===== src/rtl/fpu_pkg.sv =====
// Shared constants and types for the single-precision add/sub stream front end.
// Field widths, flag bit positions and rounding-mode encodings used by the adder.
package fpu_pkg;

  localparam int EXP_W  = 8;
  localparam int MAN_W  = 23;
  localparam int WORD_W = 32;
  localparam int BIAS   = 127;
  localparam int FLAG_W = 5;
  localparam int RES_W  = WORD_W + FLAG_W;

  localparam int INVALID   = 4;
  localparam int OVERFLOW  = 3;
  localparam int UNDERFLOW = 2;
  localparam int INEXACT   = 1;
  localparam int ZERO      = 0;

  typedef enum logic [1:0] {
    RNE = 2'b00,
    RTZ = 2'b01,
    RUP = 2'b10,
    RDN = 2'b11
  } round_t;

  typedef struct packed {
    logic             sign;
    logic [EXP_W-1:0] exp;
    logic [MAN_W-1:0] man;
  } fp_t;

  typedef struct packed {
    fp_t               z;
    logic [FLAG_W-1:0] flags;
  } result_t;

endpackage


===== src/rtl/fpu_addsub_stream_if.sv =====
// Operand/result valid-ready stream between a command source and the add/sub front end.
// The block under control uses the slave view; the command source uses the master view.
interface fpu_addsub_stream_if;
  import fpu_pkg::*;

  logic              in_valid;
  logic              in_ready;
  logic [WORD_W-1:0] in_x;
  logic [WORD_W-1:0] in_y;
  logic              in_sub;
  logic [1:0]        in_round;

  logic              out_valid;
  logic              out_ready;
  logic [WORD_W-1:0] out_z;
  logic [FLAG_W-1:0] out_flags;

  modport slave (
    input  in_valid, in_x, in_y, in_sub, in_round, out_ready,
    output in_ready, out_valid, out_z, out_flags
  );

  modport master (
    output in_valid, in_x, in_y, in_sub, in_round, out_ready,
    input  in_ready, out_valid, out_z, out_flags
  );

endinterface


===== src/rtl/fpu_result_fifo.sv =====
// Synchronous result FIFO: registered storage, head entry visible combinationally.
// DEPTH must be a power of two so the pointers wrap naturally.
module fpu_result_fifo #(
  parameter int WIDTH = 37,
  parameter int DEPTH = 4
) (
  input  logic                   clk,
  input  logic                   rst,
  input  logic                   push,
  input  logic [WIDTH-1:0]       push_data,
  input  logic                   pop,
  output logic [WIDTH-1:0]       head,
  output logic [$clog2(DEPTH):0] count
);

  localparam int AW = $clog2(DEPTH);

  logic [WIDTH-1:0] mem [DEPTH];
  logic [AW-1:0]    wr_ptr;
  logic [AW-1:0]    rd_ptr;

  // Storage is cleared on reset so no stale entry can ever reach the head.
  always_ff @(posedge clk) begin
    if (!rst) begin
      wr_ptr <= '0;
      rd_ptr <= '0;
      count  <= '0;
      for (int i = 0; i < DEPTH; i++) mem[i] <= '0;
    end else begin
      if (push) begin
        mem[wr_ptr] <= push_data;
        wr_ptr      <= wr_ptr + AW'(1);
      end
      if (pop) rd_ptr <= rd_ptr + AW'(1);
      case ({push, pop})
        2'b10:   count <= count + ($clog2(DEPTH)+1)'(1);
        2'b01:   count <= count - ($clog2(DEPTH)+1)'(1);
        default: count <= count;
      endcase
    end
  end

  assign head = mem[rd_ptr];

  a_no_overflow: assert property (@(posedge clk) disable iff (!rst)
    !(push && !pop && count == ($clog2(DEPTH)+1)'(DEPTH)));
  a_no_underflow: assert property (@(posedge clk) disable iff (!rst)
    !(pop && count == '0));

endmodule


===== src/rtl/fpu_addsub_stream.sv =====
// Issue/collect front end for the fixed-latency single-precision adder/subtractor.
// Splits operands into S/E/M fields, tracks in-flight ops and buffers results in order.
module fpu_addsub_stream
  import fpu_pkg::*;
#(
  parameter int LATENCY    = 2,
  parameter int FIFO_DEPTH = 4
) (
  input  logic               clk,
  input  logic               rst,
  fpu_addsub_stream_if.slave stream,

  output logic               Sx,
  output logic               Sy,
  output logic [EXP_W-1:0]   Ex,
  output logic [EXP_W-1:0]   Ey,
  output logic [MAN_W-1:0]   Mx,
  output logic [MAN_W-1:0]   My,
  output logic               sub,
  output logic [1:0]         roundMode,

  input  logic               Sz,
  input  logic [EXP_W-1:0]   Ez,
  input  logic [MAN_W-1:0]   Mz_final,
  input  logic               invalid_flag,
  input  logic               overflow_flag,
  input  logic               underflow_flag,
  input  logic               inexact_flag,
  input  logic               zero_flag
);

  localparam int IF_W  = $clog2(LATENCY + 1);
  localparam int CNT_W = $clog2(FIFO_DEPTH) + 1;
  localparam int SUM_W = ((IF_W > CNT_W) ? IF_W : CNT_W) + 1;

  fp_t               x_p0;
  fp_t               y_p0;
  logic              sub_p0;
  round_t            rnd_p0;
  logic [LATENCY-1:0] vld_p;

  logic              accept;
  logic              push;
  logic              pop;
  logic [IF_W-1:0]   inflight;
  logic [CNT_W-1:0]  fifo_count;
  logic [SUM_W-1:0]  credit_used;
  logic [FLAG_W-1:0] flags_in;
  result_t           push_data;
  result_t           head;

  assign accept = stream.in_valid & stream.in_ready;

  // Stage p0: operand registers feeding the adder, held until the next accept.
  always_ff @(posedge clk) begin
    if (!rst) begin
      x_p0   <= '0;
      y_p0   <= '0;
      sub_p0 <= 1'b0;
      rnd_p0 <= RNE;
    end else if (accept) begin
      x_p0   <= fp_t'(stream.in_x);
      y_p0   <= fp_t'(stream.in_y);
      sub_p0 <= stream.in_sub;
      rnd_p0 <= round_t'(stream.in_round);
    end
  end

  assign {Sx, Ex, Mx} = x_p0;
  assign {Sy, Ey, My} = y_p0;
  assign sub          = sub_p0;
  assign roundMode    = rnd_p0;

  // Valid pipe mirrors the adder latency; its last stage marks adder outputs as valid.
  always_ff @(posedge clk) begin
    if (!rst) begin
      vld_p <= '0;
    end else begin
      vld_p[0] <= accept;
      for (int i = 1; i < LATENCY; i++) vld_p[i] <= vld_p[i-1];
    end
  end

  always_comb begin
    inflight = '0;
    for (int i = 0; i < LATENCY; i++) inflight = inflight + IF_W'(vld_p[i]);
  end

  // Every in-flight op owns a FIFO slot, so a push can never find the FIFO full.
  assign credit_used     = SUM_W'(inflight) + SUM_W'(fifo_count);
  assign stream.in_ready = rst & (credit_used < SUM_W'(FIFO_DEPTH));

  always_comb begin
    flags_in            = '0;
    flags_in[INVALID]   = invalid_flag;
    flags_in[OVERFLOW]  = overflow_flag;
    flags_in[UNDERFLOW] = underflow_flag;
    flags_in[INEXACT]   = inexact_flag;
    flags_in[ZERO]      = zero_flag;
  end

  // Stage p(LATENCY): capture adder result into the FIFO.
  assign push_data = {Sz, Ez, Mz_final, flags_in};
  assign push      = vld_p[LATENCY-1];
  assign pop       = stream.out_valid & stream.out_ready;

  fpu_result_fifo #(
    .WIDTH (RES_W),
    .DEPTH (FIFO_DEPTH)
  ) u_fifo (
    .clk       (clk),
    .rst       (rst),
    .push      (push),
    .push_data (push_data),
    .pop       (pop),
    .head      (head),
    .count     (fifo_count)
  );

  assign stream.out_valid = (fifo_count != '0);
  assign stream.out_z     = head.z;
  assign stream.out_flags = head.flags;

endmodule

===== src/flat_wrapper.sv =====
// flat-port wrapper written by rule: the top's interface ports become plain ports
module fpu_addsub_stream_flat import fpu_pkg::*;
#(
  parameter int LATENCY    = 2,
  parameter int FIFO_DEPTH = 4
)
  (clk, rst, Sx, Sy, Ex, Ey, Mx, My, sub, roundMode, Sz, Ez, Mz_final, invalid_flag, overflow_flag, underflow_flag, inexact_flag, zero_flag, stream_in_valid, stream_in_x, stream_in_y, stream_in_sub, stream_in_round, stream_out_ready, stream_in_ready, stream_out_valid, stream_out_z, stream_out_flags);
  fpu_addsub_stream_if stream_i ();
  input  logic clk;
  input  logic rst;
  output logic Sx;
  output logic Sy;
  output logic [EXP_W-1:0] Ex;
  output logic [EXP_W-1:0] Ey;
  output logic [MAN_W-1:0] Mx;
  output logic [MAN_W-1:0] My;
  output logic sub;
  output logic [1:0] roundMode;
  input  logic Sz;
  input  logic [EXP_W-1:0] Ez;
  input  logic [MAN_W-1:0] Mz_final;
  input  logic invalid_flag;
  input  logic overflow_flag;
  input  logic underflow_flag;
  input  logic inexact_flag;
  input  logic zero_flag;
  input wire logic [$bits(stream_i.in_valid)-1:0] stream_in_valid;
  input wire logic [$bits(stream_i.in_x)-1:0] stream_in_x;
  input wire logic [$bits(stream_i.in_y)-1:0] stream_in_y;
  input wire logic [$bits(stream_i.in_sub)-1:0] stream_in_sub;
  input wire logic [$bits(stream_i.in_round)-1:0] stream_in_round;
  input wire logic [$bits(stream_i.out_ready)-1:0] stream_out_ready;
  output wire logic [$bits(stream_i.in_ready)-1:0] stream_in_ready;
  output wire logic [$bits(stream_i.out_valid)-1:0] stream_out_valid;
  output wire logic [$bits(stream_i.out_z)-1:0] stream_out_z;
  output wire logic [$bits(stream_i.out_flags)-1:0] stream_out_flags;
  assign stream_i.in_valid = stream_in_valid;
  assign stream_i.in_x = stream_in_x;
  assign stream_i.in_y = stream_in_y;
  assign stream_i.in_sub = stream_in_sub;
  assign stream_i.in_round = stream_in_round;
  assign stream_i.out_ready = stream_out_ready;
  assign stream_in_ready = stream_i.in_ready;
  assign stream_out_valid = stream_i.out_valid;
  assign stream_out_z = stream_i.out_z;
  assign stream_out_flags = stream_i.out_flags;
  fpu_addsub_stream #(.LATENCY(LATENCY), .FIFO_DEPTH(FIFO_DEPTH)) u_core (.clk(clk), .rst(rst), .stream(stream_i), .Sx(Sx), .Sy(Sy), .Ex(Ex), .Ey(Ey), .Mx(Mx), .My(My), .sub(sub), .roundMode(roundMode), .Sz(Sz), .Ez(Ez), .Mz_final(Mz_final), .invalid_flag(invalid_flag), .overflow_flag(overflow_flag), .underflow_flag(underflow_flag), .inexact_flag(inexact_flag), .zero_flag(zero_flag));
endmodule

===== config.mk =====
export PLATFORM = asap7
export DESIGN_NAME = fpu_addsub_stream_flat
export DESIGN_NICKNAME = d
export VERILOG_FILES = /design/src/rtl/fpu_pkg.sv /design/src/rtl/fpu_addsub_stream_if.sv /design/src/rtl/fpu_result_fifo.sv /design/src/rtl/fpu_addsub_stream.sv /design/src/flat_wrapper.sv
export SDC_FILE = /design/constraint.sdc
export NUM_CORES = 1
export LEC_CHECK = 0
export CELL_PAD_IN_SITES_DETAIL_PLACEMENT = 0
export CELL_PAD_IN_SITES_GLOBAL_PLACEMENT = 1
export CORE_ASPECT_RATIO = 0.5
export CORE_MARGIN = 3
export CORE_UTILIZATION = 46
export CORNER = TC
export DETAILED_ROUTE_END_ITERATION = 12
export DONT_BUFFER_PORTS = 1
export PLACE_DENSITY = 0.88
export SKIP_LAST_GASP = 1
export SYNTH_ARGS = -nofsm -noshare
export SYNTH_HDL_FRONTEND = slang
export SYNTH_HIERARCHICAL = 1
export SYNTH_MINIMUM_KEEP_SIZE = 0
export SYNTH_SLANG_ARGS = --single-unit

===== constraint.sdc =====
# times in ps, capacitances in fF
create_clock -name clk -period 590 [get_ports clk]
set_input_delay 59 -clock clk [delete_from_list [all_inputs] [get_ports clk]]
set_output_delay 59 -clock clk [all_outputs]
set_load 1 [all_outputs]

==> impl_metrics.env, run 1 <==
export IMPL_status="finished clean"
export IMPL_start_kind="register"
export IMPL_htree_levels=1
export IMPL_post_route_drc_count=0
export IMPL_cp_max_fo=38
export IMPL_grt_max_degree=226
export IMPL_drv_cap=0
export IMPL_seqCellArea_um2=65.93
export IMPL_postRouteAntennaNets=0
export IMPL_clk_pin_slew_worst_paths_ps=17
export IMPL_required_ps=531
export IMPL_tns_ps=0
export IMPL_mostFrequentLayoutCells="OA211x2 (252), DFFHQNx1 (225), INVx1 (152)"
export IMPL_syn_cell_area_um2=149.7
export IMPL_worstMarginPinSlew_ps=317.6
export IMPL_fin_nets=1207
export IMPL_drtPass1Iterations=4
export IMPL_synth_yosys_seq_area_share_pct=44.03
export IMPL_r2r_start="u_core/vld_p[1]"
export IMPL_peakVddDrop_uv=2260
export IMPL_layout_min_cycle_time_ps=486.6
export IMPL_worstSetupPathType="register to primary output"
export IMPL_tritoncts="done"
export IMPL_synth_nets=1253
export IMPL_row_count=46
export IMPL_swShare_pct=27.70
export IMPL_multi_input_area_um2=66.05
export IMPL_max_freq_mhz=2055
export IMPL_clkPwrFrac_pct=30.4
export IMPL_pin_count=214
export IMPL_grt_setup_unrepaired="false"
export IMPL_die_width_um=31.51
export IMPL_clk_latency_ps=80
export IMPL_postCtsSetupRepairBufs=0
export IMPL_num_vias=10220
export IMPL_worstSetupEndpoint="stream_out_z[17]"
export IMPL_yosys_warnings=34
export IMPL_hold_class="input port to register"
export IMPL_die_y_um=18.76
export IMPL_cts_resized=0
export IMPL_grtUsageTotal_pct=6.541
export IMPL_utilization_pct=47.96
export IMPL_core_area_um2=315.9
export IMPL_worstRegToRegCells=6
export IMPL_grt_pass1_wl_um=5064
export IMPL_power_density_nw_per_um2=6974
export IMPL_cts_hold_buffers=38
export IMPL_num_antenna_cells=0
export IMPL_end_kind="primary output"
export IMPL_cts_root_buffer_cell="BUFx8"
export IMPL_dr_first_iter_drc_count=338
export IMPL_r2r_end="u_core/u_fifo/mem[2][25]"
export IMPL_layout_commonest_cell="OA211x2"
export IMPL_power_leakage_nw=144.5
export IMPL_power_frac_seq_pct=49.6
export IMPL_n_fill_cell=1514
export IMPL_hpwl_um=2253
export IMPL_cts_buffers=13
export IMPL_port_buffers=0
export IMPL_start_util_pct=47.38
export IMPL_grt_overflow_total=0
export IMPL_synth_avg_cell_area_um2=0.1307
export IMPL_drive_above_1_share_pct=30.89
export IMPL_clock_sinks=226
export IMPL_p_int_mw=0.7637
export IMPL_finalSetupViolations=0
export IMPL_die_area_um2=591.0
export IMPL_r2r_slack_ps=216
export IMPL_pwr_share_comb_pct=20.0
export IMPL_finalHoldViolations=0
export IMPL_vias_per_cell=8.376
export IMPL_p_sw_mw=0.2927
export IMPL_fin_crit_sh_pct=82.47
export IMPL_netlist_cell_type_count=25
export IMPL_clock_path_buffers=3
export IMPL_wl_per_cell_um=2.778
export IMPL_cp_data_arrival_time_ps=428
export IMPL_final_max_slew_viol_count=0
export IMPL_synth_seq_cells=226
export IMPL_syn_instance_count=1145
export IMPL_finClkSkew_ps=7.031
export IMPL_slew_headroom_pct=0.7453
export IMPL_finalWirelength_um=3389
export IMPL_grt_pass1_vias=9363
export IMPL_gp_congestion=0.5488
export IMPL_area_growth_syn_to_layout_pct=1.227
-- cell usage after synthesis --
library cell	instances	area (um^2)
OA211x2	252	29.39
DFFHQNx1	226	65.90
INVx1	152	6.648
NAND2x1	151	13.21
AO21x1	111	9.710
BUFx2	74	5.395
OR4x1	68	6.940
NOR2x1	38	3.324
BUFx3	17	1.487
BUFx12f	9	2.362
BUFx6f	8	1.166
AND2x2	5	0.4374
AND3x1	5	0.4374
BUFx4f	4	0.4666
OAI21x1	4	0.4666
OR3x1	4	0.3499
OA21x2	3	0.3062
XNOR2x2	3	0.4811
AND4x1	2	0.2041
INVx3	2	0.1458
NOR3x1	2	0.3208
OR3x2	2	0.2041
AND2x4	1	0.1458
AOI21x1	1	0.1166
INVx2	1	0.05832
-- critical path, stage by stage, from the launching register on --
cell and delay, ps:
DFFHQNx1 51, BUFx3 54, INVx1 114, OA211x2 91, AO21x1 28
-- cells by family (layout without fill, tap and decap cells) --
logic type	count (synthesis)	in the layout	synth area share, %
AOI/OAI and AO/OA	371	371	26.72
buffers and inverters	267	226	11.84
DFF	226	226	44.03
and+or+nand+nor	278	278	17.09
xor gates and xnor gates	3	3	0.3214
-- registers in the layout, indices dropped and copies added, names as in the netlist, named ones only --
name	flops
u_core/Ex	8
u_core/u_fifo/count	3
u_core/Ey	8
u_core/Sx	1
u_core/sub	1
u_core/u_fifo/wr_ptr	2
u_core/roundMode	2
u_core/My	23
u_core/Mx	23
u_core/u_fifo/rd_ptr	2
u_core/Sy	1
u_core/vld_p	2
u_core/u_fifo/mem	148
-- metal layers --
metal	up-vias	global-route usage, %	routed length, um
M7	-	0	0
M6	0	0	5
M5	2	3.561	332
M4	195	3.270	387
M3	673	13.44	1620
M2	5494	11.74	1043
M1	3855	-	-
-- power groups by stage --
| stage | combinational, mW | clock [mW] | sequential (mW) |
|---|---|---|---|
| after global routing | 0.224 | 0.337 | 0.525 |
| after detailed placement | 0.203 | 0 | 0.541 |
| after global placement | 0.200 | 0 | 0.541 |
| final | 0.211 | 0.321 | 0.525 |
| after CTS | 0.211 | 0.324 | 0.525 |
| after floorplan | 0.193 | 0 | 0.540 |
-- worst min path at each step --
stage	from	end	slack, ps	cells past startpoint
after floorplan	u_core/u_fifo/count[2]	u_core/u_fifo/count[2]	60	2
after global placement	u_core/u_fifo/count[2]	u_core/u_fifo/count[2]	62	2
after detailed placement	u_core/u_fifo/count[2]	u_core/u_fifo/count[2]	63	2
after CTS	rst	u_core/u_fifo/count[2]	1	2
after global routing	stream_in_y[15]	u_core/My[15]	8	2
final	rst	u_core/u_fifo/count[2]	3	2
-- cell type report --
type	count	area share, %
Clock buffer	16	2.906
Timing Repair Buffer	51	2.964
Clock inverter	4	0.2694
Multi-Input combinational cell	652	43.59
Sequential cell	226	43.51
Tap cell	116	2.232
Inverter	155	4.523
-- stage by stage --
stage	std cells	setup WS, ps	area [um^2]	hold slack, ps	total power, mW
2_1_floorplan	1145	301.8	149.7	60.49	0.7332
3_3_place_gp	1161	200.6	143.5	62.27	0.7409
3_5_place_dp	1161	192.5	143.5	63.34	0.7441
4_1_cts	1219	104.2	151.1	1.120	1.061
5_1_grt	1220	83.13	151.5	8.121	1.085
6_report	1220	103.4	151.5	3.454	1.057
No activity file was read; power rests on OpenSTA's default activity.
==> run 2, diff against run 1 <==
--- a/config.mk
+++ b/config.mk
@@ -5,6 +5,7 @@
 export SDC_FILE = /design/constraint.sdc
 export NUM_CORES = 1
 export LEC_CHECK = 0
+export ABC_AREA = 1
 export CELL_PAD_IN_SITES_DETAIL_PLACEMENT = 0
 export CELL_PAD_IN_SITES_GLOBAL_PLACEMENT = 1
 export CORE_ASPECT_RATIO = 0.5
@@ -13,7 +14,7 @@
 export CORNER = TC
 export DETAILED_ROUTE_END_ITERATION = 12
 export DONT_BUFFER_PORTS = 1
-export PLACE_DENSITY = 0.88
+export PLACE_DENSITY = 0.9
 export SKIP_LAST_GASP = 1
 export SYNTH_ARGS = -nofsm -noshare
 export SYNTH_HDL_FRONTEND = slang
==> constraint.sdc (replaced) <==
# times in ps, capacitances in fF
create_clock -name clk -period 420 [get_ports clk]
set_input_delay 42 -clock clk [delete_from_list [all_inputs] [get_ports clk]]
set_output_delay 42 -clock clk [all_outputs]
set_load 1 [all_outputs]
==> run 2 against run 1 <==
  * Cell area is 20% higher
  * Sequential share of layout area decreased by 7.4 points
  * Clock skew is 0.80 ps higher
  * First-iteration DRC count decreased by 54%
  * Routed wire length is 16% higher
  * Combinational power grew to 2.6 times the previous value
  * Global-route usage is 0.74 points higher
==> impl_metrics.env, run 2 <==
export IMPL_status="finished clean"
export IMPL_core_area_um2=344.3
export IMPL_clkPwrFrac_pct=27.8
export IMPL_postCtsSetupRepairBufs=0
export IMPL_p_sw_mw=0.5756
export IMPL_clk_latency_ps=81
export IMPL_cts_root_buffer_cell="BUFx8"
export IMPL_syn_instance_count=1181
export IMPL_grt_overflow_total=0
export IMPL_grt_pass1_vias=10860
export IMPL_dpl_cell_area_um2=158.0
export IMPL_end_kind="primary output"
export IMPL_syn_cell_area_um2=163.2
export IMPL_grtUsageTotal_pct=7.277
export IMPL_synth_avg_cell_area_um2=0.1382
export IMPL_synthFlopType="DFFHQNx1"
export IMPL_dr_first_iter_drc_count=154
export IMPL_finalWirelength_um=3916
export IMPL_row_count=48
export IMPL_totalPowerFinal_mw=1.747
export IMPL_swShare_pct=32.95
export IMPL_synth_compound_area_share_pct=29.21
export IMPL_worstPathCellList="BUFx3, AO21x1, AO21x1, NAND2x1"
export IMPL_yosys_warnings=34
export IMPL_worstMarginPinSlew_ps=291.3
export IMPL_largest_register_ffs=148
export IMPL_grt_setup_unrepaired="false"
export IMPL_synth_seq_cells=226
export IMPL_synth_xor_area_share_pct=0
export IMPL_finalHoldViolations=0
export IMPL_mostFrequentLayoutCells="BUFx2 (266), DFFHQNx1 (225), OAI21x1 (183)"
export IMPL_clock_path_buffers=3
export IMPL_power_frac_seq_pct=41.3
export IMPL_layout_min_cycle_time_ps=377.0
export IMPL_final_max_slew_viol_count=0
export IMPL_port_buffers=0
export IMPL_gp_congestion=0.5495
export IMPL_async_flop_share_pct=0
export IMPL_netlist_top_cells_area="DFFHQNx1 (40%), OAI21x1 (13%), NAND2x1 (8.7%)"
export IMPL_cts_resized=0
export IMPL_vias_per_cell=7.415
export IMPL_yosysTopAreaCell="DFFHQNx1"
export IMPL_netlist_cell_type_count=25
export IMPL_grt_max_degree=75
export IMPL_min_from="stream_in_y[30]"
export IMPL_worstRegToRegCells=9
export IMPL_synth_yosys_seq_area_share_pct=40.38
export IMPL_hold_class="input port to register"
export IMPL_die_area_um2=630.5
export IMPL_postRouteAntennaNets=0
export IMPL_num_antenna_cells=0
export IMPL_die_width_um=32.64
export IMPL_power_density_nw_per_um2=9569
export IMPL_p_int_mw=1.171
export IMPL_hpwl_um=2532
export IMPL_tritoncts="done"
export IMPL_start_kind="register"
export IMPL_synthMostInstantiatedCell="DFFHQNx1"
export IMPL_pwr_share_comb_pct=30.8
export IMPL_drive_above_1_share_pct=28.76
export IMPL_area_growth_syn_to_layout_pct=11.86
export IMPL_utilization_pct=53.02
export IMPL_power_leakage_nw=165.3
export IMPL_synthAdderAreaFrac_pct=0
export IMPL_die_y_um=19.32
export IMPL_finalSetupViolations=0
export IMPL_synth_simple_area_share_pct=21.31
export IMPL_slowest_stage="BUFx3"
export IMPL_wl_per_cell_um=2.602
export IMPL_clk_pin_slew_worst_paths_ps=19
export IMPL_finClkSkew_ps=7.835
export IMPL_synth_nets=1289
export IMPL_drtPass1Iterations=4
export IMPL_synth_commonest_cells="DFFHQNx1 (226), OAI21x1 (183), NAND2x1 (162)"
export IMPL_postLayoutCellArea_um2=182.6
export IMPL_critical_path_top_delay_family="compound AO/OA/AOI/OAI gates"
export IMPL_worst_path_most_repeated_cell="AO21x1"
export IMPL_fin_nets=1486
export IMPL_critPathMaxStageDelay_ps=70
export IMPL_required_ps=378
export IMPL_clock_sinks=226
export IMPL_slew_headroom_pct=8.981
export IMPL_whs_path_depth=4
export IMPL_peakVddDrop_uv=3767
export IMPL_num_vias=11160
export IMPL_synth_comb_area_leader="compound AO/OA/AOI/OAI gates"
export IMPL_path_buf_inv=1
export IMPL_worstSetupPathType="register to primary output"
export IMPL_layout_commonest_cell="BUFx2"
export IMPL_cp_max_fo=74
export IMPL_start_util_pct=47.40
export IMPL_drv_cap=0
export IMPL_cp_num_cells=4
export IMPL_grt_pass1_wl_um=5916
export IMPL_cts_buffers=13
export IMPL_max_freq_mhz=2652
export IMPL_tns_ps=0
export IMPL_whs_ps=3.056
export IMPL_synth_top_cell_area_share_pct=40.38
export IMPL_pin_count=214
export IMPL_htree_levels=1
export IMPL_post_route_drc_count=0
export IMPL_r2r_start="u_core/u_fifo/count[0]"
export IMPL_fin_crit_sh_pct=89.77
export IMPL_cp_data_arrival_time_ps=335
export IMPL_largest_register="u_core/u_fifo/mem"
run 2: cells by family (layout without fill, tap and decap cells):
logic type      Yosys count  count (layout)
compound gates          452             452
simple gates            316             316
flops                   226             226
buf+inv                 187             390
run 2: through the flow:
step / setup slack [ps] / instances
5_1_grt: 29.42 / 1505
6_report: 42.95 / 1505
3_3_place_gp: 103.9 / 1220
3_5_place_dp: 101.9 / 1220
2_1_floorplan: 126.5 / 1181
4_1_cts: 51.32 / 1490
run 2: area by class of cell:
cell class                 count  area [um^2]
clock buffer                  20        5.278
clock inverter                 1      0.07290
fill                        1611        161.8
inverter                      85        3.878
multi-input combinational    768        82.49
sequential                   226        65.92
tap                          121        3.528
timing repair buffer         284        21.40
run 2: worst paths after layout:
path	slack (ps)	to
max	43	stream_out_z[15]
min	3	u_core/Ey[7]
max reg2reg	50	u_core/Ey[1]
min reg2reg	51	u_core/u_fifo/mem[0][7]
run 2: tightest hold or removal path: cells and delay by family:
family / cells / cell delay, ps
buf+inv: 2 / 35
compound gates: 1 / 8
simple gates: 1 / 12
run 2: layer usage:
metal	wire length [um]	up-vias	track usage [%]
M4	394	218	2.961
M2	1169	5954	12.96
M7	0	-	0
M6	0	0	0
M5	346	0	3.236
M3	2005	670	16.11
M1	-	4317	-
run 2: timing repair:
action                     in CTS  in global routing
setup endpoints to repair       0                  0
hold buffers                  249                 15
hold endpoints to repair      222                 24
run 2: power groups by stage:
stage	sequential (mW)	combinational (mW)	clock, mW
3_5_place_dp	0.744	0.483	0
6_report	0.722	0.539	0.487
2_1_floorplan	0.742	0.458	0
3_3_place_gp	0.744	0.479	0
4_1_cts	0.723	0.541	0.491
5_1_grt	0.722	0.569	0.509
==> run 3, diff against run 2 <==
--- a/config.mk
+++ b/config.mk
@@ -9,12 +9,11 @@
 export CELL_PAD_IN_SITES_DETAIL_PLACEMENT = 0
 export CELL_PAD_IN_SITES_GLOBAL_PLACEMENT = 1
 export CORE_ASPECT_RATIO = 0.5
-export CORE_MARGIN = 3
 export CORE_UTILIZATION = 46
 export CORNER = TC
 export DETAILED_ROUTE_END_ITERATION = 12
 export DONT_BUFFER_PORTS = 1
-export PLACE_DENSITY = 0.9
+export PLACE_DENSITY = 0.87
 export SKIP_LAST_GASP = 1
 export SYNTH_ARGS = -nofsm -noshare
 export SYNTH_HDL_FRONTEND = slang
==> constraint.sdc (replaced) <==
# times in ps, capacitances in fF
create_clock -name clk -period 351 [get_ports clk]
set_input_delay 35.1 -clock clk [delete_from_list [all_inputs] [get_ports clk]]
set_output_delay 35.1 -clock clk [all_outputs]
set_load 1 [all_outputs]
==> run 3 against run 2 <==
  * Combinational power up 26%
  * Critical endpoint is now u_core/Mx[14]
  * Total power rose by 19%
  * The run now ends with negative setup slack unresolved
  * Flip-flop and latch count did not move
==> impl_metrics.env, run 3 (same netlist as run 2, synthesis figures left out) <==
export IMPL_cts_root_buffer_cell="BUFx8"
export IMPL_path_buf_inv=6
export IMPL_slew_headroom_pct=7.407
export IMPL_num_vias=11710
export IMPL_fin_crit_sh_pct=108.3
export IMPL_hold_class="input port to register"
export IMPL_timing_final_ws_setup_ps=-28.96
export IMPL_wl_m3_um=1880
export IMPL_end_kind="register"
export IMPL_core_area_um2=351.5
export IMPL_die_y_um=15.32
export IMPL_clk_pin_slew_worst_paths_ps=18
export IMPL_area_growth_syn_to_layout_pct=17.21
export IMPL_die_width_um=28.64
export IMPL_worstRegToRegCells=10
export IMPL_drtPass1Iterations=4
export IMPL_cp_max_fo=59
export IMPL_worstPathCellList="INVx1, BUFx3, INVx1, OAI21x1, AOI21x1, BUFx10, NAND3x1, BUFx2, AOI21x1, BUFx2"
export IMPL_finalWirelength_um=3675
export IMPL_largest_register_ffs=148
export IMPL_start_util_pct=46.43
export IMPL_max_freq_mhz=2632
export IMPL_utilization_pct=54.42
export IMPL_die_area_um2=438.7
export IMPL_worstMarginPinSlew_ps=296.3
export IMPL_cts_buffers=13
export IMPL_slowest_stage="DFFHQNx1"
export IMPL_clock_sinks=226
export IMPL_hpwl_um=2086
export IMPL_finalHoldViolations=0
export IMPL_fin_nets=1604
export IMPL_grt_pass1_vias=11010
export IMPL_dr_first_iter_drc_count=265
export IMPL_layout_min_cycle_time_ps=380.0
export IMPL_final_max_slew_viol_count=0
export IMPL_layout_commonest_cell="BUFx2"
export IMPL_grt_max_degree=76
export IMPL_grt_pass1_wl_um=5460
export IMPL_clk_latency_ps=80
export IMPL_min_to="u_core/Mx[17]"
export IMPL_r2r_start="u_core/u_fifo/count[0]"
export IMPL_drive_above_1_share_pct=34.42
export IMPL_row_count=49
export IMPL_postRouteAntennaNets=0
export IMPL_required_ps=426
export IMPL_whs_path_depth=4
export IMPL_start_kind="register"
export IMPL_whs_ps=1.370
export IMPL_port_buffers=0
export IMPL_dr_wl_m4_um=385
export IMPL_n_fill_cell=1647
export IMPL_vias_per_cell=7.203
export IMPL_tritoncts="done"
export IMPL_power_leakage_nw=178.4
export IMPL_critPathMaxStageDelay_ps=63
export IMPL_mostFrequentLayoutCells="BUFx2 (380), DFFHQNx1 (225), OAI21x1 (183)"
export IMPL_peakVddDrop_uv=3586
export IMPL_gp_congestion=0.5519
export IMPL_num_antenna_cells=0
export IMPL_r2r_end="u_core/Mx[14]"
export IMPL_power_density_nw_per_um2=10900
export IMPL_finalSetupViolations=35
export IMPL_pin_count=214
export IMPL_grt_overflow_total=0
export IMPL_wl_m2_um=1224
export IMPL_critical_path_top_delay_family="buffers and inverters"
export IMPL_totalPowerFinal_mw=2.085
export IMPL_cp_data_arrival_time_ps=455
export IMPL_htree_levels=1
export IMPL_failed_checks="negative setup slack"
export IMPL_largest_register="u_core/u_fifo/mem"
export IMPL_post_route_drc_count=0
export IMPL_r2r_slack_ps=-29
export IMPL_drv_cap=0
export IMPL_clock_path_buffers=3
export IMPL_grtUsageTotal_pct=9.470
export IMPL_worstSetupPathType="register to register"
export IMPL_min_from="stream_in_x[17]"
export IMPL_finClkSkew_ps=6.108
export IMPL_wl_per_cell_um=2.262
export IMPL_status="complete, but fails checks"
==> run 3: tightest hold or removal path, delay by kind of cell <==
family	cells	cell delay (ps)
buffers and inverters	2	36
and+or+nand+nor	1	13
AOI/OAI and AO/OA	1	8
==> run 3: timing repair <==
| item | in CTS | in global routing |
|---|---|---|
| hold endpoints to repair | 223 | 44 |
| setup buffers | 0 | 0 |
| endpoints found under the setup margin | 0 | 13 |
| gates resized for setup | 0 | 1 |
| hold buffers | 250 | 129 |
==> run 3: report_power, final <==
group / total, mW / internal (mW) / switching, mW
registers: 0.864 / 0.835 / 0.0288
logic: 0.677 / 0.275 / 0.402
clock network: 0.544 / 0.272 / 0.272
==> run 3: worst max-delay path by stage <==
stage / start / to / slack (ps) / cells past startpoint
2_1_floorplan: u_core/u_fifo/count[0] / u_core/u_fifo/count[2] / 57 / 9
6_report: u_core/u_fifo/count[0] / u_core/Mx[14] / -29 / 10
3_5_place_dp: u_core/u_fifo/count[1] / u_core/u_fifo/count[2] / 52 / 9
4_1_cts: register / stream_out_z[19] / 13 / 5
3_3_place_gp: u_core/u_fifo/count[1] / u_core/u_fifo/count[2] / 54 / 9
5_1_grt: u_core/u_fifo/count[0] / u_core/Ex[4] / -26 / 10
==> run 3: area by class of cell <==
cell class	instances	area, um^2	area share, %
well taps	123	3.587	1.875
multi-input cells	768	82.62	43.19
clock buffers	17	4.418	2.309
inverters	85	3.878	2.027
repair buffers	402	30.46	15.92
flip-flops and latches	226	65.92	34.46
clock inverters	4	0.4082	0.2134
==> run 3: routing by layer <==
| layer | track usage, % | vias to the layer above | part of all wire [%] |
|---|---|---|---|
| M3 | 20.14 | 723 | 51 |
| M7 | 0 | - | 0 |
| M1 | - | 4552 | - |
| M2 | 19.89 | 6231 | 33 |
| M4 | 3.416 | 199 | 10 |
| M5 | 2.447 | 0 | 5.0 |
| M6 | 0 | 0 | 0 |
==> run 3: stage by stage <==
step / setup slack (ps) / setup TNS (ps) / instances / instance area (um^2)
floorplan: 57.47 / 0 / 1181 / 163.2
global placement: 53.80 / 0 / 1225 / 158.7
detailed placement: 51.80 / 0 / 1225 / 158.7
CTS: 13.05 / 0 / 1496 / 181.8
global route: -25.91 / -711.8 / 1625 / 191.3
finish: -28.96 / -630.6 / 1625 / 191.3
